This design was run with a modified .lib file in place of the original IHP SG13G2 PDK's. Gate delays, capacitances and power were changed (see the excerpt below), so these are not the results of the original IHP SG13G2. The PDK's .lef, .gds and wire RC files are unchanged.

$ cat config.mk
export PLATFORM = ihp-sg13g2
export DESIGN_NAME = decode_ctrl_pipe
export DESIGN_NICKNAME = d
export VERILOG_FILES = /design/src/rtl/decode_ctrl_pipe_pkg.sv /design/src/rtl/decode_ctrl_pipe_alu_decoder.sv /design/src/rtl/decode_ctrl_pipe.sv
export SDC_FILE = /design/constraint.sdc
export NUM_CORES = 1
export LEC_CHECK = 0
export BUFFER_PORTS_ARGS = -buffer_cell sg13g2_buf_4
export CAP_MARGIN = 20
export CORE_AREA = 30 30 93 96
export DETAILED_ROUTE_END_ITERATION = 12
export DIE_AREA = 0 0 123 126
export LIB_FILES = /design/modified/sg13g2_stdcell_typ_1p20V_25C.lib
export PLACE_DENSITY = 0.79
export SYNTH_ARGS = -nofsm -noshare
export SYNTH_HDL_FRONTEND = slang
export SYNTH_SLANG_ARGS = --single-unit
$ cat constraint.sdc
create_clock -name clk -period 1.6 [get_ports clk]
set_clock_uncertainty 0.05 [all_clocks]
set_input_delay 0.08 -clock clk [delete_from_list [all_inputs] [get_ports clk]]
set_output_delay 0.08 -clock clk [all_outputs]
set_load 0.01 [all_outputs]
$ cat src/rtl/decode_ctrl_pipe_pkg.sv
// riscv_ctrl_pkg: opcode, ALU, result/immediate encodings and the control bundle for decode_ctrl_pipe
package riscv_ctrl_pkg;

    localparam logic [6:0] OPC_LW  = 7'b0000011;
    localparam logic [6:0] OPC_SW  = 7'b0100011;
    localparam logic [6:0] OPC_R   = 7'b0110011;
    localparam logic [6:0] OPC_I   = 7'b0010011;
    localparam logic [6:0] OPC_BEQ = 7'b1100011;
    localparam logic [6:0] OPC_JAL = 7'b1101111;

    localparam logic [2:0] ALU_ADD = 3'b010;
    localparam logic [2:0] ALU_SUB = 3'b110;
    localparam logic [2:0] ALU_AND = 3'b000;
    localparam logic [2:0] ALU_OR  = 3'b001;
    localparam logic [2:0] ALU_SLT = 3'b111;

    typedef enum logic [1:0] {RES_ALU = 2'b00, RES_MEM = 2'b01, RES_PC4 = 2'b10} result_src_t;
    typedef enum logic [1:0] {IMM_I = 2'b00, IMM_S = 2'b01, IMM_B = 2'b10, IMM_J = 2'b11} imm_src_t;
    typedef enum logic [2:0] {OP_LW, OP_SW, OP_R, OP_I, OP_BEQ, OP_JAL, OP_ILL} op_class_t;

    typedef struct packed {
        logic        reg_we;
        logic        mem_we;
        logic        src_b;
        result_src_t result;
        logic        branch;
        logic        jump;
    } ctrl_t;

    function automatic op_class_t classify(input logic [6:0] opc);
        return opc == OPC_LW  ? OP_LW  :
               opc == OPC_SW  ? OP_SW  :
               opc == OPC_R   ? OP_R   :
               opc == OPC_I   ? OP_I   :
               opc == OPC_BEQ ? OP_BEQ :
               opc == OPC_JAL ? OP_JAL : OP_ILL;
    endfunction

endpackage

$ cat src/rtl/decode_ctrl_pipe_alu_decoder.sv
// alu_decoder: maps opcode class, funct3 and funct7[5] to an ALU operation and flags unsupported funct3
module alu_decoder
    import riscv_ctrl_pkg::*;
(
    input  op_class_t  op_class,
    input  logic [2:0] funct3,
    input  logic       funct7_5,
    output logic [2:0] alu_ctrl,
    output logic       illegal_funct
);

    logic arith;

    assign arith = (op_class == OP_R) || (op_class == OP_I);

    always_comb begin
        alu_ctrl      = ALU_AND;
        illegal_funct = 1'b0;
        if (op_class == OP_LW || op_class == OP_SW)
            alu_ctrl = ALU_ADD;
        else if (op_class == OP_BEQ)
            alu_ctrl = ALU_SUB;
        else if (arith)
            case (funct3)
                3'b000:  alu_ctrl = (op_class == OP_R && funct7_5) ? ALU_SUB : ALU_ADD;
                3'b010:  alu_ctrl = ALU_SLT;
                3'b110:  alu_ctrl = ALU_OR;
                3'b111:  alu_ctrl = ALU_AND;
                default: illegal_funct = 1'b1;
            endcase
    end

endmodule

$ cat src/rtl/decode_ctrl_pipe.sv
// decode_ctrl_pipe: RISC-V decode, D->E control register, load-use stall and branch flush; DECODE_CTRL_ILLEGAL_CNT_EN adds an illegal-instruction counter
module decode_ctrl_pipe
    import riscv_ctrl_pkg::*;
#(
    parameter int ALU_CTRL_W    = 3,
    parameter int REG_ADDR_W    = 5,
    parameter int ILLEGAL_CNT_W = 8
) (
    input  logic                     clk,
    input  logic                     rst_n,
    input  logic [31:0]              instr_D,
    input  logic                     valid_D,
    input  logic                     branch_taken_E,
    output logic [1:0]               imm_src_D,
    output logic                     stall_F,
    output logic                     stall_D,
    output logic                     flush_E,
    output logic                     valid_E,
    output logic                     ctrl_register_file_WE_E,
    output logic                     ctrl_data_memory_WE_E,
    output logic                     ctrl_srcB_E,
    output logic [1:0]               ctrl_result_E,
    output logic                     ctrl_branch_E,
    output logic                     ctrl_jump_E,
    output logic [ALU_CTRL_W-1:0]    ctrl_ALU_control_E,
    output logic [REG_ADDR_W-1:0]    rd_E,
    output logic                     illegal_E,
    output logic [ILLEGAL_CNT_W-1:0] illegal_cnt
);

    op_class_t             op_class;
    logic [2:0]            alu_ctrl;
    logic                  illegal_funct;
    logic                  illegal;
    logic                  lw_stall;
    ctrl_t                 ctrl_D;
    ctrl_t                 ctrl_E;
    logic [REG_ADDR_W-1:0] rd_D;
    logic [REG_ADDR_W-1:0] rs1_D;
    logic [REG_ADDR_W-1:0] rs2_D;
    logic                  unused_instr;

    assign op_class     = classify(instr_D[6:0]);
    assign rd_D         = REG_ADDR_W'(instr_D[11:7]);
    assign rs1_D        = REG_ADDR_W'(instr_D[19:15]);
    assign rs2_D        = REG_ADDR_W'(instr_D[24:20]);
    assign unused_instr = ^{instr_D[31], instr_D[29:25]};

    alu_decoder u_alu_decoder (
        .op_class      (op_class),
        .funct3        (instr_D[14:12]),
        .funct7_5      (instr_D[30]),
        .alu_ctrl      (alu_ctrl),
        .illegal_funct (illegal_funct)
    );

    assign illegal = (op_class == OP_ILL) | illegal_funct;

    always_comb begin
        ctrl_D    = '0;
        imm_src_D = IMM_I;
        case (op_class)
            OP_LW:   begin ctrl_D.reg_we = 1'b1; ctrl_D.src_b = 1'b1; ctrl_D.result = RES_MEM; end
            OP_SW:   begin ctrl_D.mem_we = 1'b1; ctrl_D.src_b = 1'b1; imm_src_D = IMM_S; end
            OP_R:    ctrl_D.reg_we = 1'b1;
            OP_I:    begin ctrl_D.reg_we = 1'b1; ctrl_D.src_b = 1'b1; end
            OP_BEQ:  begin ctrl_D.branch = 1'b1; imm_src_D = IMM_B; end
            OP_JAL:  begin ctrl_D.reg_we = 1'b1; ctrl_D.jump = 1'b1; ctrl_D.result = RES_PC4; imm_src_D = IMM_J; end
            default: ctrl_D = '0;
        endcase
        if (illegal)
            ctrl_D = '0;
    end

    // Conservative: both source fields are compared whatever the D opcode
    assign lw_stall = valid_D & valid_E & (ctrl_E.result == RES_MEM) & (rd_E != '0) &
                      ((rd_E == rs1_D) | (rd_E == rs2_D));
    assign stall_F  = lw_stall;
    assign stall_D  = lw_stall;
    assign flush_E  = lw_stall | branch_taken_E;

    always_ff @(posedge clk or negedge rst_n) begin
        if (!rst_n) begin
            ctrl_E             <= '0;
            ctrl_ALU_control_E <= '0;
            rd_E               <= '0;
            valid_E            <= 1'b0;
            illegal_E          <= 1'b0;
        end else if (flush_E) begin
            ctrl_E             <= '0;
            ctrl_ALU_control_E <= '0;
            rd_E               <= '0;
            valid_E            <= 1'b0;
            illegal_E          <= 1'b0;
        end else begin
            ctrl_E             <= valid_D ? ctrl_D : '0;
            ctrl_ALU_control_E <= valid_D ? ALU_CTRL_W'(alu_ctrl) : '0;
            rd_E               <= valid_D ? rd_D : '0;
            valid_E            <= valid_D;
            illegal_E          <= valid_D & illegal;
        end
    end

    assign ctrl_register_file_WE_E = ctrl_E.reg_we;
    assign ctrl_data_memory_WE_E   = ctrl_E.mem_we;
    assign ctrl_srcB_E             = ctrl_E.src_b;
    assign ctrl_result_E           = ctrl_E.result;
    assign ctrl_branch_E           = ctrl_E.branch;
    assign ctrl_jump_E             = ctrl_E.jump;

`ifdef DECODE_CTRL_ILLEGAL_CNT_EN
    always_ff @(posedge clk or negedge rst_n) begin
        if (!rst_n)
            illegal_cnt <= '0;
        else if (valid_D & illegal & ~flush_E & ~&illegal_cnt)
            illegal_cnt <= illegal_cnt + ILLEGAL_CNT_W'(1);
    end
`else
    assign illegal_cnt = '0;
`endif

endmodule

$ cat ihp-sg13g2_excerpts/config.mk
# Excerpt of ihp-sg13g2/config.mk
# A value set with ?= is a default, which the design's own settings replace.
export DONT_USE_CELLS += \
sg13g2_lgcp_1 \
sg13g2_sighold \
sg13g2_slgcp_1 \
sg13g2_dfrbp_2
export MIN_ROUTING_LAYER    ?= Metal2
export MAX_ROUTING_LAYER    ?= Metal5
$ cat ihp-sg13g2_excerpts/tech.lef
# Excerpt of ihp-sg13g2/lef/sg13g2_tech.lef
LAYER Metal1
  TYPE ROUTING ;
  DIRECTION HORIZONTAL ;
  PITCH 0.42 ;
  WIDTH 0.16 ;
END Metal1
LAYER Metal2
  TYPE ROUTING ;
  DIRECTION VERTICAL ;
  PITCH 0.48 ;
  WIDTH 0.20 ;
END Metal2
LAYER Metal3
  TYPE ROUTING ;
  DIRECTION HORIZONTAL ;
  PITCH 0.42 ;
  WIDTH 0.20 ;
END Metal3
LAYER Metal4
  TYPE ROUTING ;
  DIRECTION VERTICAL ;
  PITCH 0.48 ;
  WIDTH 0.20 ;
END Metal4
LAYER Metal5
  TYPE ROUTING ;
  DIRECTION HORIZONTAL ;
  PITCH 0.42 ;
  WIDTH 0.20 ;
END Metal5
# Excerpt of ihp-sg13g2/lef/sg13g2_stdcell.lef
SITE CoreSite
  CLASS CORE ;
  SIZE 0.48 BY 3.78 ;
END CoreSite
$ cat ihp-sg13g2_excerpts/setRC.tcl
# Excerpt of ihp-sg13g2/setRC.tcl
# kohm/um and pF/um, for estimates until the routed wires are extracted.
set_layer_rc -layer Metal2 -resistance 2.53519E-03 -capacitance 1.69121E-04
set_layer_rc -layer Metal3 -resistance 1.54329E-03 -capacitance 1.82832E-04
set_layer_rc -layer Metal4 -resistance 6.31424E-04 -capacitance 1.66454E-04
set_layer_rc -layer Metal5 -resistance 6.84051E-04 -capacitance 8.57431E-05
set_wire_rc -signal -resistance 2.07259E-03 -capacitance 1.73072E-04
set_wire_rc -clock -resistance 2.48603E-03 -capacitance 1.44812E-04
$ cat ihp-sg13g2_excerpts/modified/cells.lib
/* modified .lib (not the original values) */
/* Excerpt of the modified library that the flow read. Cells: for some kinds of gate, the type with
   the most instances after synthesis of run 1. Some cells of the worst setup path after synthesis
   of run 1 are included. Delay tables are given for some arcs of that path, cut to the rows and
   columns near its slews and loads. Of an arc's conditions, only those that set its delay on the
   path are kept. The other tables are samples, cut to their first index points. Other cells,
   attributes and tables are omitted. */
/* /design/modified/sg13g2_stdcell_typ_1p20V_25C.lib (modified) */
library (sg13g2_stdcell_typ_1p20V_25C) {
  delay_model : table_lookup;
  capacitive_load_unit (1,pf);
  leakage_power_unit : "1pW";
  time_unit : "1ns";
  voltage_unit : "1V";
  input_threshold_pct_fall : 50;
  input_threshold_pct_rise : 50;
  nom_voltage : 1.2;
  output_threshold_pct_fall : 50;
  output_threshold_pct_rise : 50;
  slew_lower_threshold_pct_fall : 20;
  slew_lower_threshold_pct_rise : 20;
  slew_upper_threshold_pct_fall : 80;
  slew_upper_threshold_pct_rise : 80;
  power_lut_template (POWER_7x7ds1) {
    variable_1 : input_transition_time;
    variable_2 : total_output_net_capacitance;
  }
  lu_table_template (TIMING_DELAY_7x7ds1) {
    variable_1 : input_net_transition;
    variable_2 : total_output_net_capacitance;
  }
  power_lut_template (passive_POWER_7x1ds1) {
    variable_1 : input_transition_time;
  }
  cell (sg13g2_a21oi_1) {
    area : 9.072;
    cell_leakage_power : 159.123;
    pin (Y) {
      direction : "output";
      function : "!((A1*A2)+B1)";
      max_capacitance : 0.3;
    }
    pin (A1) {
      direction : "input";
      capacitance : 0.00319476;
      rise_capacitance : 0.00316508;
      fall_capacitance : 0.00322444;
    }
    pin (A2) {
      direction : "input";
      capacitance : 0.00323246;
      rise_capacitance : 0.00328157;
      fall_capacitance : 0.00318335;
    }
    pin (B1) {
      direction : "input";
      capacitance : 0.00305099;
      rise_capacitance : 0.00312573;
      fall_capacitance : 0.00297626;
    }
  }
  cell (sg13g2_a22oi_1) {
    area : 10.8486;
    pin (Y) {
      direction : "output";
      function : "!((A1*A2)+(B1*B2))";
      max_capacitance : 0.3;
      timing () {
        related_pin : "A1";
        timing_sense : negative_unate;
        timing_type : combinational;
        when : "(A2 * B1)";
        cell_fall (TIMING_DELAY_7x7ds1) {
          index_1 ("0.0186, 0.0966, 0.174");
          index_2 ("0.001, 0.0234");
          values ( \
            "0.0774105, 0.243026", \
            "0.13239, 0.316174", \
            "0.167852, 0.381267" \
          );
        }
      }
    }
    pin (A1) {
      direction : "input";
      capacitance : 0.00328983;
      rise_capacitance : 0.0032654;
      fall_capacitance : 0.00331425;
    }
    pin (A2) {
      direction : "input";
      capacitance : 0.00328143;
      rise_capacitance : 0.00333588;
      fall_capacitance : 0.00322699;
    }
    pin (B1) {
      direction : "input";
      capacitance : 0.00322014;
      rise_capacitance : 0.00336555;
      fall_capacitance : 0.00307474;
    }
    pin (B2) {
      direction : "input";
      capacitance : 0.00319631;
      rise_capacitance : 0.00326352;
      fall_capacitance : 0.00312912;
    }
  }
  cell (sg13g2_and2_1) {
    area : 9.072;
    cell_leakage_power : 211.919;
    pin (X) {
      direction : "output";
      function : "(A*B)";
      max_capacitance : 0.3;
      timing () {
        related_pin : "A";
        timing_sense : positive_unate;
        timing_type : combinational;
        cell_rise (TIMING_DELAY_7x7ds1) {
          index_1 ("0.0186, 0.0966");
          index_2 ("0.001, 0.0234");
          values ( \
            "0.0934795, 0.190466", \
            "0.138867, 0.237225" \
          );
        }
      }
    }
    pin (A) {
      direction : "input";
      capacitance : 0.00221203;
      rise_capacitance : 0.0022136;
      fall_capacitance : 0.00221044;
    }
    pin (B) {
      direction : "input";
      capacitance : 0.00220642;
      rise_capacitance : 0.00225286;
      fall_capacitance : 0.00215998;
    }
  }
  cell (sg13g2_buf_1) {
    area : 7.2576;
    cell_leakage_power : 170.991;
    pin (X) {
      direction : "output";
      function : "A";
      max_capacitance : 0.3;
      internal_power () {
        related_pin : "A";
        rise_power (POWER_7x7ds1) {
          index_1 ("0.0186, 0.0966, 0.174");
          index_2 ("0.001, 0.0234, 0.039");
          values ( \
            "0.00537155, 0.00575695, 0.00574706", \
            "0.00511647, 0.00543236, 0.00550456", \
            "0.00515218, 0.00538392, 0.00539202" \
          );
        }
      }
    }
    pin (A) {
      direction : "input";
      capacitance : 0.00201442;
      rise_capacitance : 0.00204053;
      fall_capacitance : 0.0019883;
    }
  }
  cell (sg13g2_buf_4) {
    area : 14.5152;
    pin (X) {
      direction : "output";
      function : "A";
      max_capacitance : 1.2;
      timing () {
        related_pin : "A";
        timing_sense : positive_unate;
        timing_type : combinational;
        cell_rise (TIMING_DELAY_7x7ds1) {
          index_1 ("0.0186, 0.0966, 0.174");
          index_2 ("0.001, 0.0936, 0.156");
          values ( \
            "0.0928301, 0.191878, 0.249547", \
            "0.147456, 0.248054, 0.305423", \
            "0.18611, 0.289948, 0.347095" \
          );
        }
      }
    }
    pin (A) {
      direction : "input";
      capacitance : 0.00329491;
      rise_capacitance : 0.00343469;
      fall_capacitance : 0.00315515;
    }
  }
  cell (sg13g2_dfrbpq_1) {
    area : 48.9888;
    cell_leakage_power : 821.931;
    pin (Q) {
      direction : "output";
      function : "IQ";
      max_capacitance : 0.3;
      timing () {
        related_pin : "CLK";
        timing_sense : non_unate;
        timing_type : rising_edge;
        cell_fall (TIMING_DELAY_7x7ds1) {
          index_1 ("0.0186, 0.0966");
          index_2 ("0.001, 0.0234, 0.039, 0.0648");
          values ( \
            "0.171256, 0.232121, 0.270541, 0.333953", \
            "0.213002, 0.274007, 0.312579, 0.375958" \
          );
        }
      }
    }
    pin (CLK) {
      direction : "input";
      capacitance : 0.00254811;
      rise_capacitance : 0.0027318;
      fall_capacitance : 0.00233379;
      internal_power () {
        rise_power (passive_POWER_7x1ds1) {
          index_1 ("0.0186, 0.0966");
          values ( \
            "0.0112677, 0.0108737" \
          );
        }
      }
    }
    pin (D) {
      direction : "input";
      capacitance : 0.00130605;
      rise_capacitance : 0.00129677;
      fall_capacitance : 0.00131534;
    }
    pin (RESET_B) {
      direction : "input";
      capacitance : 0.00467973;
      rise_capacitance : 0.00468886;
      fall_capacitance : 0.00467211;
    }
    ff (IQ,IQN) {
      clear : "RESET_B'";
      clocked_on : "CLK";
      next_state : "D";
    }
  }
  cell (sg13g2_inv_1) {
    area : 5.4432;
    cell_leakage_power : 144.907;
    pin (Y) {
      direction : "output";
      function : "!(A)";
      max_capacitance : 0.3;
      timing () {
        related_pin : "A";
        timing_sense : negative_unate;
        timing_type : combinational;
        cell_rise (TIMING_DELAY_7x7ds1) {
          index_1 ("0.0186, 0.0966, 0.174");
          index_2 ("0.001, 0.0234, 0.039");
          values ( \
            "0.0370165, 0.152814, 0.230647", \
            "0.0717001, 0.229282, 0.310216", \
            "0.0890267, 0.289854, 0.380227" \
          );
        }
      }
    }
    pin (A) {
      direction : "input";
      capacitance : 0.00255203;
      rise_capacitance : 0.00259809;
      fall_capacitance : 0.00250598;
    }
  }
  cell (sg13g2_mux2_1) {
    area : 18.144;
    cell_leakage_power : 482.824;
    pin (X) {
      direction : "output";
      function : "(!S*A0)+(S*A1)";
      max_capacitance : 0.3;
      timing () {
        related_pin : "A0";
        timing_sense : positive_unate;
        timing_type : combinational;
        cell_rise (TIMING_DELAY_7x7ds1) {
          index_1 ("0.0186, 0.0966, 0.174");
          index_2 ("0.001, 0.0234, 0.039");
          values ( \
            "0.103424, 0.195873, 0.253983", \
            "0.149915, 0.242799, 0.301036", \
            "0.181552, 0.275605, 0.334029" \
          );
        }
      }
    }
    pin (A0) {
      direction : "input";
      capacitance : 0.00275274;
      rise_capacitance : 0.00279478;
      fall_capacitance : 0.0027107;
    }
    pin (A1) {
      direction : "input";
      capacitance : 0.00285576;
      rise_capacitance : 0.00289763;
      fall_capacitance : 0.0028139;
    }
    pin (S) {
      direction : "input";
      capacitance : 0.00499981;
      rise_capacitance : 0.00504562;
      fall_capacitance : 0.00495399;
    }
  }
  cell (sg13g2_nand2_1) {
    area : 7.2576;
    cell_leakage_power : 157.616;
    pin (Y) {
      direction : "output";
      function : "!(A*B)";
      max_capacitance : 0.3;
      timing () {
        related_pin : "A";
        timing_sense : negative_unate;
        timing_type : combinational;
        cell_rise (TIMING_DELAY_7x7ds1) {
          index_1 ("0.0186, 0.0966, 0.174");
          index_2 ("0.001, 0.0234");
          values ( \
            "0.0299878, 0.114656", \
            "0.0576914, 0.170957", \
            "0.0715167, 0.215567" \
          );
        }
      }
    }
    pin (A) {
      direction : "input";
      capacitance : 0.00303023;
      rise_capacitance : 0.00307402;
      fall_capacitance : 0.00298643;
    }
    pin (B) {
      direction : "input";
      capacitance : 0.00312703;
      rise_capacitance : 0.00325083;
      fall_capacitance : 0.00300321;
    }
  }
  cell (sg13g2_nor2_1) {
    area : 7.2576;
    cell_leakage_power : 193.212;
    pin (Y) {
      direction : "output";
      function : "!(A+B)";
      max_capacitance : 0.3;
    }
    pin (A) {
      direction : "input";
      capacitance : 0.00328393;
      rise_capacitance : 0.00325315;
      fall_capacitance : 0.00331471;
    }
    pin (B) {
      direction : "input";
      capacitance : 0.00315258;
      rise_capacitance : 0.00323219;
      fall_capacitance : 0.00307297;
    }
  }
  cell (sg13g2_nor3_2) {
    area : 16.3296;
    pin (Y) {
      direction : "output";
      function : "!(A+B+C)";
      max_capacitance : 0.6;
      timing () {
        related_pin : "A";
        timing_sense : negative_unate;
        timing_type : combinational;
        cell_fall (TIMING_DELAY_7x7ds1) {
          index_1 ("0.0186, 0.0966");
          index_2 ("0.001, 0.0468");
          values ( \
            "0.0331034, 0.102154", \
            "0.071333, 0.161623" \
          );
        }
      }
    }
    pin (A) {
      direction : "input";
      capacitance : 0.00622047;
      rise_capacitance : 0.00614942;
      fall_capacitance : 0.00629151;
    }
    pin (B) {
      direction : "input";
      capacitance : 0.00621194;
      rise_capacitance : 0.00621016;
      fall_capacitance : 0.00621372;
    }
    pin (C) {
      direction : "input";
      capacitance : 0.0060176;
      rise_capacitance : 0.0062026;
      fall_capacitance : 0.00583258;
    }
  }
  cell (sg13g2_o21ai_1) {
    area : 9.072;
    cell_leakage_power : 250.747;
    pin (Y) {
      direction : "output";
      function : "!((A1+A2)*B1)";
      max_capacitance : 0.3;
      timing () {
        related_pin : "A1";
        timing_sense : negative_unate;
        timing_type : combinational;
        cell_rise (TIMING_DELAY_7x7ds1) {
          index_1 ("0.0966, 0.174");
          index_2 ("0.001, 0.0234, 0.039");
          values ( \
            "0.137302, 0.368686, 0.523688", \
            "0.163993, 0.408622, 0.564191" \
          );
        }
      }
    }
    pin (A1) {
      direction : "input";
      capacitance : 0.00320297;
      rise_capacitance : 0.00329097;
      fall_capacitance : 0.00311497;
    }
    pin (A2) {
      direction : "input";
      capacitance : 0.00317357;
      rise_capacitance : 0.00335116;
      fall_capacitance : 0.00299598;
    }
    pin (B1) {
      direction : "input";
      capacitance : 0.00304915;
      rise_capacitance : 0.00313464;
      fall_capacitance : 0.00296366;
    }
  }
  cell (sg13g2_or2_1) {
    area : 9.072;
    cell_leakage_power : 140.172;
    pin (X) {
      direction : "output";
      function : "(A+B)";
      max_capacitance : 0.3;
      timing () {
        related_pin : "A";
        timing_sense : positive_unate;
        timing_type : combinational;
        cell_rise (TIMING_DELAY_7x7ds1) {
          index_1 ("0.0186, 0.0966");
          index_2 ("0.001, 0.0234");
          values ( \
            "0.0963871, 0.209203", \
            "0.159937, 0.273648" \
          );
        }
      }
    }
    pin (A) {
      direction : "input";
      capacitance : 0.00199969;
      rise_capacitance : 0.00199203;
      fall_capacitance : 0.00200733;
    }
    pin (B) {
      direction : "input";
      capacitance : 0.00186067;
      rise_capacitance : 0.00190266;
      fall_capacitance : 0.00181867;
    }
  }
  cell (sg13g2_tielo) {
    area : 7.2576;
    cell_leakage_power : 118.01;
    pin (L_LO) {
      direction : "output";
      function : "0";
    }
  }
  cell (sg13g2_xor2_1) {
    area : 14.5152;
    cell_leakage_power : 325.278;
    pin (X) {
      direction : "output";
      function : "(A^B)";
      max_capacitance : 0.3;
      timing () {
        related_pin : "A";
        timing_sense : positive_unate;
        timing_type : combinational;
        when : "!B";
        cell_fall (TIMING_DELAY_7x7ds1) {
          index_1 ("0.0186, 0.0966, 0.174");
          index_2 ("0.001, 0.0234");
          values ( \
            "0.138498, 0.23572", \
            "0.1842, 0.283024", \
            "0.214916, 0.316479" \
          );
        }
      }
      internal_power () {
        related_pin : "B";
        rise_power (POWER_7x7ds1) {
          index_1 ("0.0186, 0.0966, 0.174");
          index_2 ("0.001, 0.0234");
          values ( \
            "0.00705047, 0.00663504", \
            "0.00635904, 0.00630396", \
            "0.00620461, 0.00622563" \
          );
        }
      }
    }
    pin (A) {
      direction : "input";
      capacitance : 0.00528565;
      rise_capacitance : 0.00534856;
      fall_capacitance : 0.00522273;
    }
    pin (B) {
      direction : "input";
      capacitance : 0.00472476;
      rise_capacitance : 0.00479943;
      fall_capacitance : 0.00465009;
    }
  }
}
The following results are with the modified .lib, not the original.
# Word-level counts from Yosys, hierarchy flattened
# Cells that the tools add are included.
# word_totals
reg_bits	17
out_inout_bits	30
# classes
muxes	31
n_reduce_logical	9
bitwise_logic	8
eq_ne	18
# ops
cell	count
$mux W3	10
$mux W7	3
$eq A3 B3 Y1 const B	5
$eq A7 B6 Y1 const B	2
$eq A7 B7 Y1 const B	2
$mux W1	11
$eq A5 B5 Y1	2
$mux W5	2
$eq A3 B2 Y1 const B	3
$pmux W3 S3	1
$reduce_or A4 Y1	2
$eq A7 B2 Y1 const B	1
$eq A7 B5 Y1 const B	1
$logic_not A3 Y1	2
$pmux W2 S3	1
$and A1 B1 Y1	5
$reduce_bool A5 Y1	1
$mux W2	2
$pmux W2 S2	1
$eq A3 B1 Y1 const B	1
$or A1 B1 Y1	3
$reduce_or A3 Y1	1
$eq A2 B1 Y1 const B	1
$logic_or A1 B1 Y1	2
$logic_and A1 B1 Y1	1

# Depth between registers and ports, before layout
# Gate-level depths: netlist of run 1.
# depth
word_depth	16
depth_mapped	7
mapped_depth_nobuf	5

# Cells and area by module
# A second synthesis of run 1 with hierarchy kept.
# hier_totals
hier_cells	120
hier_area_um2	1801.7
# by_module_without_submodules
module	cells_per_inst	area_each_um2	seq_area_each_um2	instances
decode_ctrl_pipe	106	1671.1	783.8	1
alu_decoder	14	130.6	0.0	1

# Least setup slack after synthesis of run 1
# No wires, ideal clock.
# synth_path
kind	reg2reg
from	reg rd_E[1]
to	reg ctrl_E, in the netlist ctrl_data_memory_WE_E
path_slack_ps	115
setup_ps	142
period_less_slack_ps	1485
path_buffers	2
t_arrival_ps	1292
path_stages_with_launch	8
path_cell_list	dfrbpq_1 xor2_1 nor3_1 a22oi_1 o21ai_1 buf_4 buf_16 nor3_2
# synth_via
elab_chain_cells	5
word_cells_on_any_way	8
classes_between	eq/ne: 2; mux: 1; bitwise: 4; reduce/logical: 1
# synth_rtl
item	line	source
start: declaration	decode_ctrl_pipe.sv:26	output logic [REG_ADDR_W-1:0] rd_E,
start signal: assignment	decode_ctrl_pipe.sv:98	rd_E <= valid_D ? rd_D : '0;
$eq A5 B5 Y1 or $reduce_bool A5 Y1 (tied branches)	decode_ctrl_pipe.sv:77, decode_ctrl_pipe.sv:76	
$or A1 B1 Y1 or $and A1 B1 Y1 (tied branches)	decode_ctrl_pipe.sv:77, decode_ctrl_pipe.sv:76	
$and A1 B1 Y1 *	decode_ctrl_pipe.sv:76	assign lw_stall = valid_D & valid_E & (ctrl_E.result == RES_MEM) & (rd_E != '0) &
$or A1 B1 Y1 *	decode_ctrl_pipe.sv:80	assign flush_E = lw_stall | branch_taken_E;
$mux W7 *	decode_ctrl_pipe.sv:89	end else if (flush_E) begin
end signal: assignment	decode_ctrl_pipe.sv:96	ctrl_E <= valid_D ? ctrl_D : '0;
end: declaration	decode_ctrl_pipe.sv:37	ctrl_t ctrl_E;
# Every way passes the cells marked *; elsewhere a longest branch is shown, timed or not.

# Worst setup path in the final report of run 1
# layout_path
from	reg rd_E[0]
to	reg ctrl_ALU_control_E[0]
# layout_via
elab_chain_cells	5
word_cells_on_any_way	8
classes_between	eq/ne: 2; mux: 1; bitwise: 4; reduce/logical: 1
# layout_rtl
item	line	source
$eq A5 B5 Y1 or $reduce_bool A5 Y1 (tied branches)	decode_ctrl_pipe.sv:77, decode_ctrl_pipe.sv:76	
$or A1 B1 Y1 or $and A1 B1 Y1 (tied branches)	decode_ctrl_pipe.sv:77, decode_ctrl_pipe.sv:76	
$and A1 B1 Y1 *	decode_ctrl_pipe.sv:76	
$or A1 B1 Y1 *	decode_ctrl_pipe.sv:80	
$mux W3 *	decode_ctrl_pipe.sv:89	
end signal: assignment	decode_ctrl_pipe.sv:97	ctrl_ALU_control_E <= valid_D ? ALU_CTRL_W'(alu_ctrl) : '0;
end: declaration	decode_ctrl_pipe.sv:25	output logic [ALU_CTRL_W-1:0] ctrl_ALU_control_E,
# Marked as above.

# Use of the excerpt's cells after synthesis of run 1
# synth_cells_by_type
cell	count	total_area_um2
dfrbpq_1	16	783.8
buf_1	11	79.8
xor2_1	10	145.2
nor2_1	8	58.1
inv_1	8	43.5
a21oi_1	7	63.5
nand2_1	5	36.3
nor3_2	3	49.0
or2_1	3	27.2
a22oi_1	2	21.7
o21ai_1	2	18.1
mux2_1	1	18.1
buf_4	1	14.5
and2_1	1	9.1
tielo	1	7.3
other types (11)	26	299.4
total	105	1674.6

# Cell delays on the worst setup path before layout of run 1
# No wires, ideal clock.
# synth_path_start
kind	reg2reg
launch_clk_at_ns	0.0000
# synth_path_arcs
cell	arc	edge_in_out	input_transition_ns	fanout	load_cap_pF	cell_delay_ns	out_arrival_ns
dfrbpq_1	CLK -> Q	rise -> fall	0.0000	4	0.0237	0.2229	0.2229
xor2_1	A -> X	fall -> fall	0.0884	1	0.0033	0.1895	0.4124
nor3_1	A -> Y	fall -> rise	0.0804	1	0.0033	0.1478	0.5602
a22oi_1	A1 -> Y	rise -> fall	0.1126	2	0.0064	0.1857	0.7459
o21ai_1	A1 -> Y	fall -> rise	0.1350	1	0.0034	0.1764	0.9223
buf_4	A -> X	rise -> rise	0.1290	7	0.0346	0.2006	1.1230
buf_16	A -> X	rise -> rise	0.0719	10	0.0660	0.1241	1.2470
nor3_2	A -> Y	rise -> fall	0.0425	1	0.0013	0.0454	1.2924
# synth_capture
t_arrival_ns	1.2924
required_ns	1.4077
path_slack_ns	0.1153

The following results are with the modified .lib, not the original.
==> results_tabular.tex, run 1 <==
\begin{tabular}{lr}
\hline
Metric & Value \\
\hline
\multicolumn{2}{l}{\textbf{GRT}} \\
\quad Maximum number of pins on one net before global-route repair & 9 \\
\quad Total routing usage reported by global routing & 0.0417 \\
\quad Antenna violations before repair & 0 \\
\quad Number of global-route vias before repair & 911 \\
\quad Sum of overflow across all layers after global routing & 0 \\
\quad Global-route wire length before repair & 6710 um \\
\multicolumn{2}{l}{\textbf{Synth}} \\
\quad Mean instance size in the synthesized netlist & 15.9 sq um \\
\quad Library cells used by synthesis & 26 \\
\quad Number of warnings reported in the yosys synthesis log & 1 \\
\quad Top cell type by total area after synthesis & dfrbpq\_1 \\
\quad Top cells by area in the synthesized netlist & dfrbpq\_1 (47\%), xor2\_1 (8.7\%), buf\_1 (4.8\%), nor2\_2 (3.9\%), a21oi\_1 (3.8\%) \\
\quad Total of flip-flops plus latches after synthesis & 16 \\
\quad Sequential cell area fraction in the yosys report & 0.468 \\
\quad Number of instances in the synthesized netlist & 105 \\
\quad Fraction of synthesized cell area taken by the top area cell type & 0.468 \\
\quad Cell area after technology mapping & 0.00167 sq mm \\
\multicolumn{2}{l}{\textbf{Power}} \\
\quad Part of the total power dissipated in sequential elements & 0.683 \\
\quad Combinational share of power & 0.158 \\
\quad Switching power total & 134 uW \\
\quad Internal Power & 690 uW \\
\quad Leakage power & 210 nW \\
\quad IR Drop Worst-Case VDD & 3450 uV \\
\quad Part of the total power dissipated in the clock network & 0.159 \\
\quad Switching share of power & 0.162 \\
\quad Power Dens Cells & 312 mW/mm\^{}2 \\
\multicolumn{2}{l}{\textbf{Floorplanning}} \\
\quad Die Height & 126 um \\
\quad Number of tap cells added at floorplan & 0 \\
\quad Std-Cell Core Area & 0.00401 sq mm \\
\quad Die extent in x & 123 um \\
\quad Starting density of the core & 0.418 \\
\quad Total die area & 0.0155 sq mm \\
\quad Io pins & 66 \\
\quad Placement Rows & 17 \\
\multicolumn{2}{l}{\textbf{Timing}} \\
\quad Normalized max-slew margin & 0.899 \\
\quad RSZ-0062 raised after global routing & true \\
\quad Crit path time final & 1.73 ns \\
\quad Actual slew at the worst max-slew pin & 0.253 ns \\
\quad WHS & 0.0260 ns \\
\quad Number of failing setup endpoints in the final timing report & 19 \\
\quad Final hold viol count & 0 \\
\quad Pins over their fanout limit & 0 \\
\quad Fmax & 579 MHz \\
\quad Final cycle utilization of the critical path & 1.08 \\
\quad Slew Viols, Final & 0 \\
\quad Final sum of negative setup slack & -1.80 ns \\
\quad Post-layout worst setup margin & -0.128 ns \\
\multicolumn{2}{l}{\textbf{Critical path}} \\
\quad Data arrival time of the critical path & 1.75 ns \\
\quad Setup Crit Path Kind & reg -> reg \\
\quad Startpoint Class & register \\
\quad Maximum fanout along the worst path & 5 \\
\quad Critical path capture point type & register \\
\quad Required @ worst endpoint & 1.63 ns \\
\multicolumn{2}{l}{\textbf{Layout}} \\
\quad Nets@finish & 211 \\
\quad Antenna cell count & 0 \\
\quad Final non-filler cell total & 173 \\
\quad Proportion of layout cells with a drive suffix above 1 & 0.486 \\
\quad Leading cell type in the layout, fill and taps excluded & buf\_4 \\
\quad Area growth syn-to-layout & 57.7\% \\
\quad Most frequent cells in the layout & buf\_4 (51), dfrbpq\_1 (11), xor2\_1 (10), buf\_1 (10) \\
\quad Filler Cell Count & 188 \\
\quad Total area of sequential cells & 793 sq um \\
\quad Layout Utilization & 0.659 \\
\quad Final design area excluding fillers & 0.00264 sq mm \\
\quad Area of combinational cells with multiple inputs & 726 sq um \\
\multicolumn{2}{l}{\textbf{Detailed routing}} \\
\quad Overall routed net length & 4800 um \\
\quad Post-DRT Antenna Nets & 0 \\
\quad Count of routing violations after the opening detailed-route iteration & 121 \\
\quad Pre-Repair DR Iteration Count & 4 \\
\quad Overall via count from detail\_route & 898 \\
\quad Routed WL per cell & 27.7 um \\
\quad Via-per-instance ratio & 5.19 \\
\quad Post-route DRC & 0 \\
\multicolumn{2}{l}{\textbf{Clocking}} \\
\quad Root buf cell & buf\_2 \\
\quad Later-pin clock latency in the skew report & 0.23 ns \\
\quad Clk buf depth & 2 \\
\quad CTS tree & built \\
\quad Deepest level of the CTS H-tree & 2 \\
\quad Clock-pin slew reported for the worst setup and hold paths after clock tree synthesis & 0.06 ns \\
\quad CTS buffer count & 5 \\
\quad Number of sinks on the clock net & 16 \\
\multicolumn{2}{l}{\textbf{Placement}} \\
\quad Placed Cells incl. Taps & 158 \\
\quad Gpl congestion & 0.569 \\
\quad Post-detail-place hpwl & 4020 um \\
\quad Placed standard-cell area & 0.00239 sq mm \\
\quad Port buffer count & 51 \\
\multicolumn{2}{l}{\textbf{Status}} \\
\quad Run status & finished with violations \\
\quad Violated checks & setup timing \\
\multicolumn{2}{l}{\textbf{Min path}} \\
\quad Path type of the worst min-delay path & in -> async \\
\multicolumn{2}{l}{\textbf{Flow run}} \\
\quad Number of maximum-capacitance constraint violations & 0 \\
\hline
\end{tabular}
## power by group through the flow
stage                     combinational, mW  clock, mW  sequential [mW]
after global routing                  0.141      0.147            0.562
after global placement                0.109          0            0.570
after floorplan                      0.0527          0            0.571
after detailed placement              0.112          0            0.570
final                                 0.130      0.131            0.563
after CTS                             0.119      0.136            0.562
## cell usage after synthesis
library cell,instances
o21ai_1,2
nand3_1,1
nor3_2,3
inv_4,1
and2_1,1
dfrbpq_1,16
a22oi_1,2
buf_4,1
a21oi_1,7
mux2_1,1
nand2b_1,1
tielo,1
nor2_2,6
nand2_1,5
buf_16,1
buf_1,11
nor2b_2,1
nor2b_1,2
nor4_1,4
xor2_1,10
or2_1,3
nor2_1,8
nand4_1,3
nor3_1,5
inv_2,1
inv_1,8
## logic make-up (layout without fill, tap and decap cells)
kind of cell           count (synthesis)  count (layout)  synth area share
AO/OA/AOI/OAI                         11              11            0.0617
XOR/XNOR                              10              10            0.0867
buffers and inverters                 23              84             0.120
flip-flops                            16              16             0.468
multiplexers                           1               1            0.0108
other                                  1               8           0.00433
AND/OR/NAND/NOR                       43              43             0.248
## final timing paths
check / from / to / slack, ns / cells past startpoint
max: rd_E[0] / ctrl_ALU_control_E[0] / -0.13 / 8
min: rst_n / ctrl_register_file_WE_E / 0.03 / 1
max reg2reg: rd_E[0] / ctrl_ALU_control_E[0] / -0.13 / 8
min reg2reg: ctrl_result_E[0] / ctrl_register_file_WE_E / 0.76 / 5
max in group asynchronous: rst_n / ctrl_result_E[0] / 1.15 / 2
min in group clk: instr_D[7] / rd_E[0] / 0.03 / 3
## per-stage QoR
step	setup WS (ns)	power, mW
floorplan	0.115	0.624
global placement	-0.00543	0.679
detailed placement	-0.182	0.682
CTS	-0.0936	0.817
global route	-0.259	0.850
finish	-0.128	0.824
## worst max-delay path, stage by stage, from the launching register on
cell and delay [ns]:
dfrbpq_2 0.24, xor2_1 0.17, nor2_1 0.09, a22oi_1 0.26, buf_1 0.17, o21ai_1 0.09, buf_2 0.15, buf_2 0.17
nor4_2 0.18
## layer usage
metal,vias up,share of wire,routed length [um],GRT usage
Metal5,-,0,0,0
Metal4,0,0.034,163,0.00239
Metal3,26,0.43,2070,0.0635
Metal2,397,0.53,2570,0.107
Metal1,475,-,-,-
## registers in the layout, indices dropped and copies added, names as in the netlist
register	count
ctrl_ALU_control_E	3
ctrl_branch_E	1
ctrl_data_memory_WE_E	1
ctrl_jump_E	1
ctrl_register_file_WE_E	1
ctrl_result_E	1
ctrl_srcB_E	1
illegal_E	1
rd_E	5
valid_E	1
## cell type report
class,count,area share
Timing Repair Buffer,69,0.363
Inverter,10,0.0234
Clock buffer,5,0.0172
Sequential cell,16,0.300
Multi-Input combinational cell,65,0.275
Tie cell,8,0.0220
## what timing repair did
action | in CTS | in global routing
endpoints found under the setup margin | 19 | 19
endpoints found under the hold margin | 2 | 0
gates resized for setup | 9 | 7
pin swaps | 9 | 8
hold buffers | 2 | 0
setup buffers | 4 | 4
Power figures use the tool's default switching activity.
==> run 2: changes to the inputs <==
--- a/config.mk
+++ b/config.mk
@@ -7,11 +7,12 @@
 export LEC_CHECK = 0
 export BUFFER_PORTS_ARGS = -buffer_cell sg13g2_buf_4
 export CAP_MARGIN = 20
-export CORE_AREA = 30 30 93 96
+export CORE_MARGIN = 30
+export CORE_UTILIZATION = 45
 export DETAILED_ROUTE_END_ITERATION = 12
-export DIE_AREA = 0 0 123 126
 export LIB_FILES = /design/modified/sg13g2_stdcell_typ_1p20V_25C.lib
-export PLACE_DENSITY = 0.79
+export PLACE_DENSITY = 0.81
 export SYNTH_ARGS = -nofsm -noshare
 export SYNTH_HDL_FRONTEND = slang
+export SYNTH_HIERARCHICAL = 1
 export SYNTH_SLANG_ARGS = --single-unit
The following results are with the modified .lib, not the original.
==> results_tabular.tex, run 2 <==
\begin{tabular}{lr}
\hline
Metric & Value \\
\hline
\multicolumn{2}{l}{\textbf{Layout}} \\
\quad Nets@finish & 250 (was 211) \\
\quad Most frequent cells in the layout & buf\_4 (49), buf\_1 (27), nand2\_1 (15), dfrbpq\_1 (13), nor2\_2 (12) (was buf\_4 (51), dfrbpq\_1 (11), xor2\_1 (10), buf\_1 (10)) \\
\quad Area growth syn-to-layout & 66.6\% (was 57.7\%) \\
\quad Register name with the most flops & rd\_E (unchanged) \\
\quad Max FFs per register & 5 (unchanged) \\
\quad Filler Cell Count & 163 (was 188) \\
\quad Leading cell type in the layout, fill and taps excluded & buf\_4 (unchanged) \\
\quad Proportion of layout cells with a drive suffix above 1 & 0.401 (was 0.486) \\
\quad Leading registers by flop count & rd\_E x5, ctrl\_ALU\_control\_E x3 (unchanged) \\
\quad Final non-filler cell total & 212 (was 173) \\
\quad Antenna cell count & 0 (unchanged) \\
\multicolumn{2}{l}{\textbf{Critical path}} \\
\quad Setup Crit Path Kind & reg -> reg (unchanged) \\
\quad Startpoint Class & register (unchanged) \\
\quad Maximum fanout along the worst path & 6 (was 5) \\
\quad Critical path capture point type & register (unchanged) \\
\quad Required @ worst endpoint & 1.64 ns (was 1.63 ns) \\
\quad Origin of the critical flop-to-flop path & rd\_E[2] (was rd\_E[0]) \\
\quad Data arrival time of the critical path & 1.93 ns (was 1.75 ns) \\
\quad Timing startpoint of the critical path & rd\_E[2] (was rd\_E[0]) \\
\quad R2R depth & 9 (was 8) \\
\multicolumn{2}{l}{\textbf{Power}} \\
\quad Switching share of power & 0.165 (was 0.162) \\
\quad Power Dens Cells & 275 mW/mm\^{}2 (was 312 mW/mm\^{}2) \\
\quad Internal Power & 690 uW (about the same) \\
\quad Part of the total power dissipated in sequential elements & 0.679 (was 0.683) \\
\quad Combinational share of power & 0.160 (was 0.158) \\
\quad Switching power total & 136 uW (was 134 uW) \\
\quad IR Drop Worst-Case VDD & 3420 uV (was 3450 uV) \\
\quad Part of the total power dissipated in the clock network & 0.160 (was 0.159) \\
\quad Leakage power & 144 nW (was 210 nW) \\
\multicolumn{2}{l}{\textbf{Timing}} \\
\quad Final cycle utilization of the critical path & 1.18 (was 1.08) \\
\quad Post-layout worst setup margin & -0.292 ns (was -0.128 ns) \\
\quad Crit path time final & 1.89 ns (was 1.73 ns) \\
\quad Number of failing setup endpoints in the final timing report & 19 (unchanged) \\
\quad Pins over their fanout limit & 0 (unchanged) \\
\quad Normalized max-slew margin & 0.841 (was 0.899) \\
\quad Fmax & 528 MHz (was 579 MHz) \\
\quad Final hold viol count & 0 (unchanged) \\
\quad RSZ-0062 raised after global routing & true (unchanged) \\
\quad Slew Viols, Final & 0 (unchanged) \\
\quad WHS & 0.0894 ns (was 0.0260 ns) \\
\quad Actual slew at the worst max-slew pin & 0.399 ns (was 0.253 ns) \\
\multicolumn{2}{l}{\textbf{Floorplanning}} \\
\quad Starting density of the core & 0.474 (was 0.418) \\
\quad Die Height & 123 um (was 126 um) \\
\quad Number of tap cells added at floorplan & 0 (unchanged) \\
\quad Io pins & 66 (unchanged) \\
\quad Die extent in x & 123 um (about the same) \\
\quad Total die area & 0.0152 sq mm (was 0.0155 sq mm) \\
\quad Std-Cell Core Area & 0.00380 sq mm (was 0.00401 sq mm) \\
\quad Placement Rows & 16 (was 17) \\
\multicolumn{2}{l}{\textbf{GRT}} \\
\quad Sum of overflow across all layers after global routing & 0 (unchanged) \\
\quad Global-route wire length before repair & 8070 um (was 6710 um) \\
\quad Antenna violations before repair & 0 (unchanged) \\
\quad Number of global-route vias before repair & 1091 (was 911) \\
\quad Maximum number of pins on one net before global-route repair & 9 (unchanged) \\
\quad Total routing usage reported by global routing & 0.0490 (was 0.0417) \\
\multicolumn{2}{l}{\textbf{Clocking}} \\
\quad CTS tree & built (unchanged) \\
\quad Root buf cell & buf\_2 (unchanged) \\
\quad Later-pin clock latency in the skew report & 0.24 ns (was 0.23 ns) \\
\quad Number of sinks on the clock net & 16 (unchanged) \\
\quad Clk buf depth & 2 (unchanged) \\
\quad Deepest level of the CTS H-tree & 2 (unchanged) \\
\quad Clock-pin slew reported for the worst setup and hold paths after clock tree synthesis & 0.06 ns (about the same) \\
\quad CTS buffer count & 5 (unchanged) \\
\multicolumn{2}{l}{\textbf{Synth}} \\
\quad Top cell type by total area after synthesis & dfrbpq\_1 (unchanged) \\
\quad Library cells used by synthesis & 25 (was 26) \\
\quad Leading cell types by count after synthesis & dfrbpq\_1 (16), nand2\_1 (15), buf\_1 (11) (was dfrbpq\_1 (16), buf\_1 (11), xor2\_1 (10)) \\
\quad Cell area after technology mapping & 0.00180 sq mm (was 0.00167 sq mm) \\
\quad Dominant register cell in the synthesized netlist & dfrbpq\_1 (unchanged) \\
\quad Number of warnings reported in the yosys synthesis log & 4 (was 1) \\
\quad Number of instances in the synthesized netlist & 120 (was 105) \\
\quad Sequential cell area fraction in the yosys report & 0.435 (was 0.468) \\
\quad Most repeated cell in the gate-level netlist after synthesis & dfrbpq\_1 (unchanged) \\
\quad Top cells by area in the synthesized netlist & dfrbpq\_1 (44\%), nand2\_1 (6.0\%), xor2\_1 (5.6\%), nor2\_2 (5.4\%), buf\_1 (4.4\%) (was dfrbpq\_1 (47\%), xor2\_1 (8.7\%), buf\_1 (4.8\%), nor2\_2 (3.9\%), a21oi\_1 (3.8\%)) \\
\quad Mean instance size in the synthesized netlist & 15.0 sq um (was 15.9 sq um) \\
\quad Fraction of synthesized cell area taken by the top area cell type & 0.435 (was 0.468) \\
\quad Total of flip-flops plus latches after synthesis & 16 (unchanged) \\
\multicolumn{2}{l}{\textbf{Detailed routing}} \\
\quad Routed WL per cell & 25.6 um (was 27.7 um) \\
\quad Post-DRT Antenna Nets & 0 (unchanged) \\
\quad Metal2 wire length & 2950 um (was 2570 um) \\
\quad Top layer used by detailed routing & Metal4 (unchanged) \\
\quad Count of routing violations after the opening detailed-route iteration & 101 (was 121) \\
\quad Via-per-instance ratio & 5.30 (was 5.19) \\
\quad Overall routed net length & 5430 um (was 4800 um) \\
\quad Wire length on Metal3 & 2360 um (was 2070 um) \\
\quad Pre-Repair DR Iteration Count & 4 (unchanged) \\
\quad Post-route DRC & 0 (unchanged) \\
\quad Overall via count from detail\_route & 1124 (was 898) \\
\quad Metal4 wire len & 118 um (was 163 um) \\
\multicolumn{2}{l}{\textbf{Min path}} \\
\quad Path type of the worst min-delay path & in -> reg (was in -> async) \\
\quad Hold Path Origin & instr\_D[12] \\
\quad Number of cells traversed by the worst hold path & 4 \\
\multicolumn{2}{l}{\textbf{Placement}} \\
\quad Port buffer count & 51 (unchanged) \\
\quad Worst setup timing slack at the placement stage & -0.173 ns (was -0.182 ns) \\
\quad Post-detail-place hpwl & 4500 um (was 4020 um) \\
\quad Gpl congestion & 0.569 (about the same) \\
\quad Placed Cells incl. Taps & 196 (was 158) \\
\multicolumn{2}{l}{\textbf{Flow run}} \\
\quad Number of maximum-capacitance constraint violations & 0 (unchanged) \\
\multicolumn{2}{l}{\textbf{Status}} \\
\quad Violated checks & setup timing (unchanged) \\
\quad Run status & finished with violations (unchanged) \\
\hline
\end{tabular}
[run 2: cell types whose count changed after synthesis, sizes merged, moves of 3 or more]
| cell | delta |
|---|---|
| nand2 | +10 |
| xnor2 | +4 |
| nand2b | +5 |
| xor2 | -3 |
| inv | -6 |
| nor2 | +3 |
| nor3 | -3 |
| nor4 | +3 |
[run 2: cell families after synthesis]
family | count (synthesis) | synth area share
AO/OA/AOI/OAI | 10 | 0.0534
XOR/XNOR | 11 | 0.0886
buffers and inverters | 17 | 0.0906
flip-flops | 16 | 0.435
other | 1 | 0.00403
AND/OR/NAND/NOR | 65 | 0.328
[run 2: worst max-delay path, stage by stage (launching register included)]
cell	delay [ns]
dfrbpq_2	0.23
xor2_1	0.18
nor3_1	0.17
nand3_1	0.14
a221oi_1	0.37
buf_2	0.22
buf_2	0.12
buf_8	0.11
buf_8	0.10
nor4_1	0.05
[run 2: area by class of cell]
type | count | area [sq um] | area share
repair buffers | 93 | 1210 | 0.402
multi-input cells | 86 | 878 | 0.293
flip-flops and latches | 16 | 789 | 0.263
tie cells | 8 | 58.1 | 0.0193
clock buffers | 5 | 45.4 | 0.0151
inverters | 4 | 23.6 | 0.00786
[run 2: final timing paths]
check	end	slack, ns
max	ctrl_data_memory_WE_E	-0.29
min	ctrl_ALU_control_E[0]	0.09
max reg2reg	ctrl_data_memory_WE_E	-0.29
min reg2reg	valid_E	0.84
max in group asynchronous	ctrl_jump_E	0.65
min in group asynchronous	ctrl_branch_E	0.49
[run 2: layer usage]
layer | vias to the layer above | global-route usage
Metal5 | - | 0
Metal1 | 578 | -
Metal2 | 517 | 0.129
Metal4 | 0 | 0
Metal3 | 29 | 0.0731
[run 2: stage by stage]
| stage | utilization | cell area [sq um] | setup TNS, ns | total power, mW |
|---|---|---|---|---|
| 2_1_floorplan | - | 1880 | -0.458 | 0.617 |
| 3_3_place_gp | 0.721 | 2740 | -1.78 | 0.684 |
| 3_5_place_dp | 0.721 | 2740 | -2.31 | 0.688 |
| 4_1_cts | 0.773 | 2940 | -3.31 | 0.822 |
| 5_1_grt | 0.789 | 3000 | -6.94 | 0.857 |
| 6_report | 0.789 | 3000 | -5.06 | 0.827 |
[run 2: timing repair]
item	in CTS	in global routing
pin swaps	4	1
gates resized for setup	11	4
hold endpoints to repair	5	2
hold buffers	5	1
setup buffers	2	4
endpoints found under the setup margin	18	19
[run 2: power by group through the flow]
stage	combinational [mW]	sequential (mW)	clock [mW]
final	0.133	0.561	0.133
after detailed placement	0.119	0.569	0
after floorplan	0.0462	0.571	0
after global placement	0.115	0.569	0
after CTS	0.127	0.561	0.134
after global routing	0.143	0.560	0.154
==> run 3: changes to the inputs <==
--- a/config.mk
+++ b/config.mk
@@ -6,12 +6,11 @@
 export NUM_CORES = 1
 export LEC_CHECK = 0
 export BUFFER_PORTS_ARGS = -buffer_cell sg13g2_buf_4
-export CAP_MARGIN = 20
 export CORE_MARGIN = 30
 export CORE_UTILIZATION = 45
 export DETAILED_ROUTE_END_ITERATION = 12
 export LIB_FILES = /design/modified/sg13g2_stdcell_typ_1p20V_25C.lib
-export PLACE_DENSITY = 0.81
+export PLACE_DENSITY = 0.9
 export SYNTH_ARGS = -nofsm -noshare
 export SYNTH_HDL_FRONTEND = slang
 export SYNTH_HIERARCHICAL = 1
The following results are with the modified .lib, not the original.
==> results_tabular.tex, run 3 (synthesis gave the netlist of run 2 again) <==
\begin{tabular}{lr}
\hline
Metric & Value \\
\hline
\multicolumn{2}{l}{\textbf{Status}} \\
\quad Run status & finished with violations (unchanged) \\
\quad Violated checks & setup timing (unchanged) \\
\multicolumn{2}{l}{\textbf{Floorplanning}} \\
\quad Die Height & 123 um (unchanged) \\
\quad Total die area & 0.0152 sq mm (unchanged) \\
\quad Die extent in x & 123 um (unchanged) \\
\quad Io pins & 66 (unchanged) \\
\quad Placement Rows & 16 (unchanged) \\
\quad Starting density of the core & 0.474 (unchanged) \\
\quad Std-Cell Core Area & 0.00380 sq mm (unchanged) \\
\quad Number of tap cells added at floorplan & 0 (unchanged) \\
\multicolumn{2}{l}{\textbf{Detailed routing}} \\
\quad Overall routed net length & 5740 um (was 5430 um) \\
\quad Via-per-instance ratio & 5.29 (was 5.30) \\
\quad Post-route DRC & 0 (unchanged) \\
\quad Count of routing violations after the opening detailed-route iteration & 105 (was 101) \\
\quad Wire length on Metal3 & 2350 um (was 2360 um) \\
\quad Pre-Repair DR Iteration Count & 4 (unchanged) \\
\quad Metal4 wire len & 234 um (was 118 um) \\
\quad Metal2 wire length & 3160 um (was 2950 um) \\
\quad Overall via count from detail\_route & 1117 (was 1124) \\
\quad Post-DRT Antenna Nets & 0 (unchanged) \\
\quad Routed WL per cell & 27.2 um (was 25.6 um) \\
\multicolumn{2}{l}{\textbf{Clocking}} \\
\quad Deepest level of the CTS H-tree & 2 (unchanged) \\
\quad CTS buffer count & 5 (unchanged) \\
\quad Clock-pin slew reported for the worst setup and hold paths after clock tree synthesis & 0.07 ns (was 0.06 ns) \\
\quad CTS tree & built (unchanged) \\
\quad Clk buf depth & 2 (unchanged) \\
\quad Later-pin clock latency in the skew report & 0.24 ns (about the same) \\
\quad Number of sinks on the clock net & 16 (unchanged) \\
\quad Root buf cell & buf\_2 (unchanged) \\
\multicolumn{2}{l}{\textbf{Layout}} \\
\quad Leading registers by flop count & rd\_E x5, ctrl\_ALU\_control\_E x3 (unchanged) \\
\quad Proportion of layout cells with a drive suffix above 1 & 0.431 (was 0.401) \\
\quad Area growth syn-to-layout & 72.6\% (was 66.6\%) \\
\quad Filler Cell Count & 141 (was 163) \\
\quad Leading cell type in the layout, fill and taps excluded & buf\_4 (unchanged) \\
\quad Total area of sequential cells & 789 sq um (unchanged) \\
\quad Antenna cell count & 0 (unchanged) \\
\quad Max FFs per register & 5 (unchanged) \\
\quad Nets@finish & 249 (was 250) \\
\quad Most frequent cells in the layout & buf\_4 (49), buf\_1 (28), nand2\_1 (15), nor2\_2 (13), dfrbpq\_1 (13) (was buf\_4 (49), buf\_1 (27), nand2\_1 (15), dfrbpq\_1 (13), nor2\_2 (12)) \\
\quad Register name with the most flops & rd\_E (unchanged) \\
\quad Area of combinational cells with multiple inputs & 947 sq um (was 878 sq um) \\
\multicolumn{2}{l}{\textbf{Timing}} \\
\quad Final cycle utilization of the critical path & 1.18 (about the same) \\
\quad Number of failing setup endpoints in the final timing report & 19 (unchanged) \\
\quad Actual slew at the worst max-slew pin & 0.606 ns (was 0.399 ns) \\
\quad Crit path time final & 1.89 ns (about the same) \\
\quad Slew Viols, Final & 0 (unchanged) \\
\quad Final hold viol count & 0 (unchanged) \\
\quad Normalized max-slew margin & 0.758 (was 0.841) \\
\quad Post-layout worst setup margin & -0.292 ns (about the same) \\
\quad Pins over their fanout limit & 0 (unchanged) \\
\quad RSZ-0062 raised after global routing & true (unchanged) \\
\quad Fmax & 529 MHz (was 528 MHz) \\
\quad Final sum of negative setup slack & -3.71 ns (was -5.06 ns) \\
\multicolumn{2}{l}{\textbf{Power}} \\
\quad Power Dens Cells & 268 mW/mm\^{}2 (was 275 mW/mm\^{}2) \\
\quad Leakage power & 138 nW (was 144 nW) \\
\quad IR Drop Worst-Case VDD & 2740 uV (was 3420 uV) \\
\multicolumn{2}{l}{\textbf{Flow run}} \\
\quad Number of maximum-capacitance constraint violations & 0 (unchanged) \\
\multicolumn{2}{l}{\textbf{Critical path}} \\
\quad Timing startpoint of the critical path & rd\_E[2] (unchanged) \\
\quad Startpoint Class & register (unchanged) \\
\quad Origin of the critical flop-to-flop path & rd\_E[2] (unchanged) \\
\quad Setup Crit Path Kind & reg -> out (was reg -> reg) \\
\quad Maximum fanout along the worst path & 4 (was 6) \\
\quad Required @ worst endpoint & 1.47 ns (was 1.64 ns) \\
\quad Data arrival time of the critical path & 1.76 ns (was 1.93 ns) \\
\quad Critical path capture point type & primary output (was register) \\
\multicolumn{2}{l}{\textbf{GRT}} \\
\quad Sum of overflow across all layers after global routing & 0 (unchanged) \\
\quad Global-route wire length before repair & 7770 um (was 8070 um) \\
\quad Antenna violations before repair & 0 (unchanged) \\
\quad Maximum number of pins on one net before global-route repair & 9 (unchanged) \\
\quad Number of global-route vias before repair & 1076 (was 1091) \\
\quad Total routing usage reported by global routing & 0.0475 (was 0.0490) \\
\multicolumn{2}{l}{\textbf{Placement}} \\
\quad Gpl congestion & 0.563 (was 0.569) \\
\quad Post-detail-place hpwl & 4670 um (was 4500 um) \\
\quad Worst setup timing slack at the placement stage & -0.218 ns (was -0.173 ns) \\
\quad Port buffer count & 51 (unchanged) \\
\multicolumn{2}{l}{\textbf{Min path}} \\
\quad Path type of the worst min-delay path & in -> async (was in -> reg) \\
\hline
\end{tabular}
-- run 3: cell type report --
cell class	count	area share
inverters	4	0.00758
tie cells	8	0.0187
clock buffers	5	0.0146
repair buffers	92	0.401
multi-input cells	86	0.305
flip-flops and latches	16	0.254
-- run 3: timing repair --
item	4_1_cts	5_1_grt
setup endpoints to repair	18	19
hold buffers	3	2
setup buffers	4	3
pin swaps	6	13
resized for setup	10	15
endpoints found under the hold margin	3	2
-- run 3: final timing paths --
kind | endpoint | slack, ns | cells past startpoint
worst min register to register | ctrl_ALU_control_E[1] | 0.80 | 6
worst min-delay path | ctrl_data_memory_WE_E | 0.03 | 1
max in group asynchronous | rd_E[4] | 1.09 | 2
min in group clk | ctrl_ALU_control_E[0] | 0.07 | 4
worst max-delay path | flush_E | -0.29 | 7
worst max register to register | ctrl_result_E[0] | -0.26 | 9
-- run 3: metrics by stage --
step	area, sq um	utilization	total power [mW]	hold slack [ns]	instances
after floorplan	1880	-	0.617	0.138	127
after global placement	2730	0.718	0.684	0.235	195
after detailed placement	2730	0.718	0.689	0.238	195
after CTS	2920	0.767	0.824	0.00236	207
after global routing	3110	0.818	0.860	0.00320	211
final	3110	0.818	0.834	0.0263	211
-- run 3: layer usage --
| metal | share of wire | GRT usage | vias up |
|---|---|---|---|
| Metal1 | - | - | 575 |
| Metal2 | 0.55 | 0.128 | 496 |
| Metal3 | 0.41 | 0.0674 | 46 |
| Metal4 | 0.041 | 0.00148 | 0 |
| Metal5 | 0 | 0 | - |
-- run 3: report_power, final --
group / internal (mW) / switching, mW / total (mW)
sequential: 0.557 / 0.00400 / 0.561
clock: 0.0577 / 0.0804 / 0.138
combinational: 0.0748 / 0.0604 / 0.135
-- run 3: critical path, cell delays in order (launching register included) --
cell      delay (ns)
dfrbpq_2        0.23
xor2_1          0.18
nor3_1          0.16
nand3_1         0.14
a221oi_1        0.31
buf_2           0.21
or2_1           0.16
buf_4           0.13
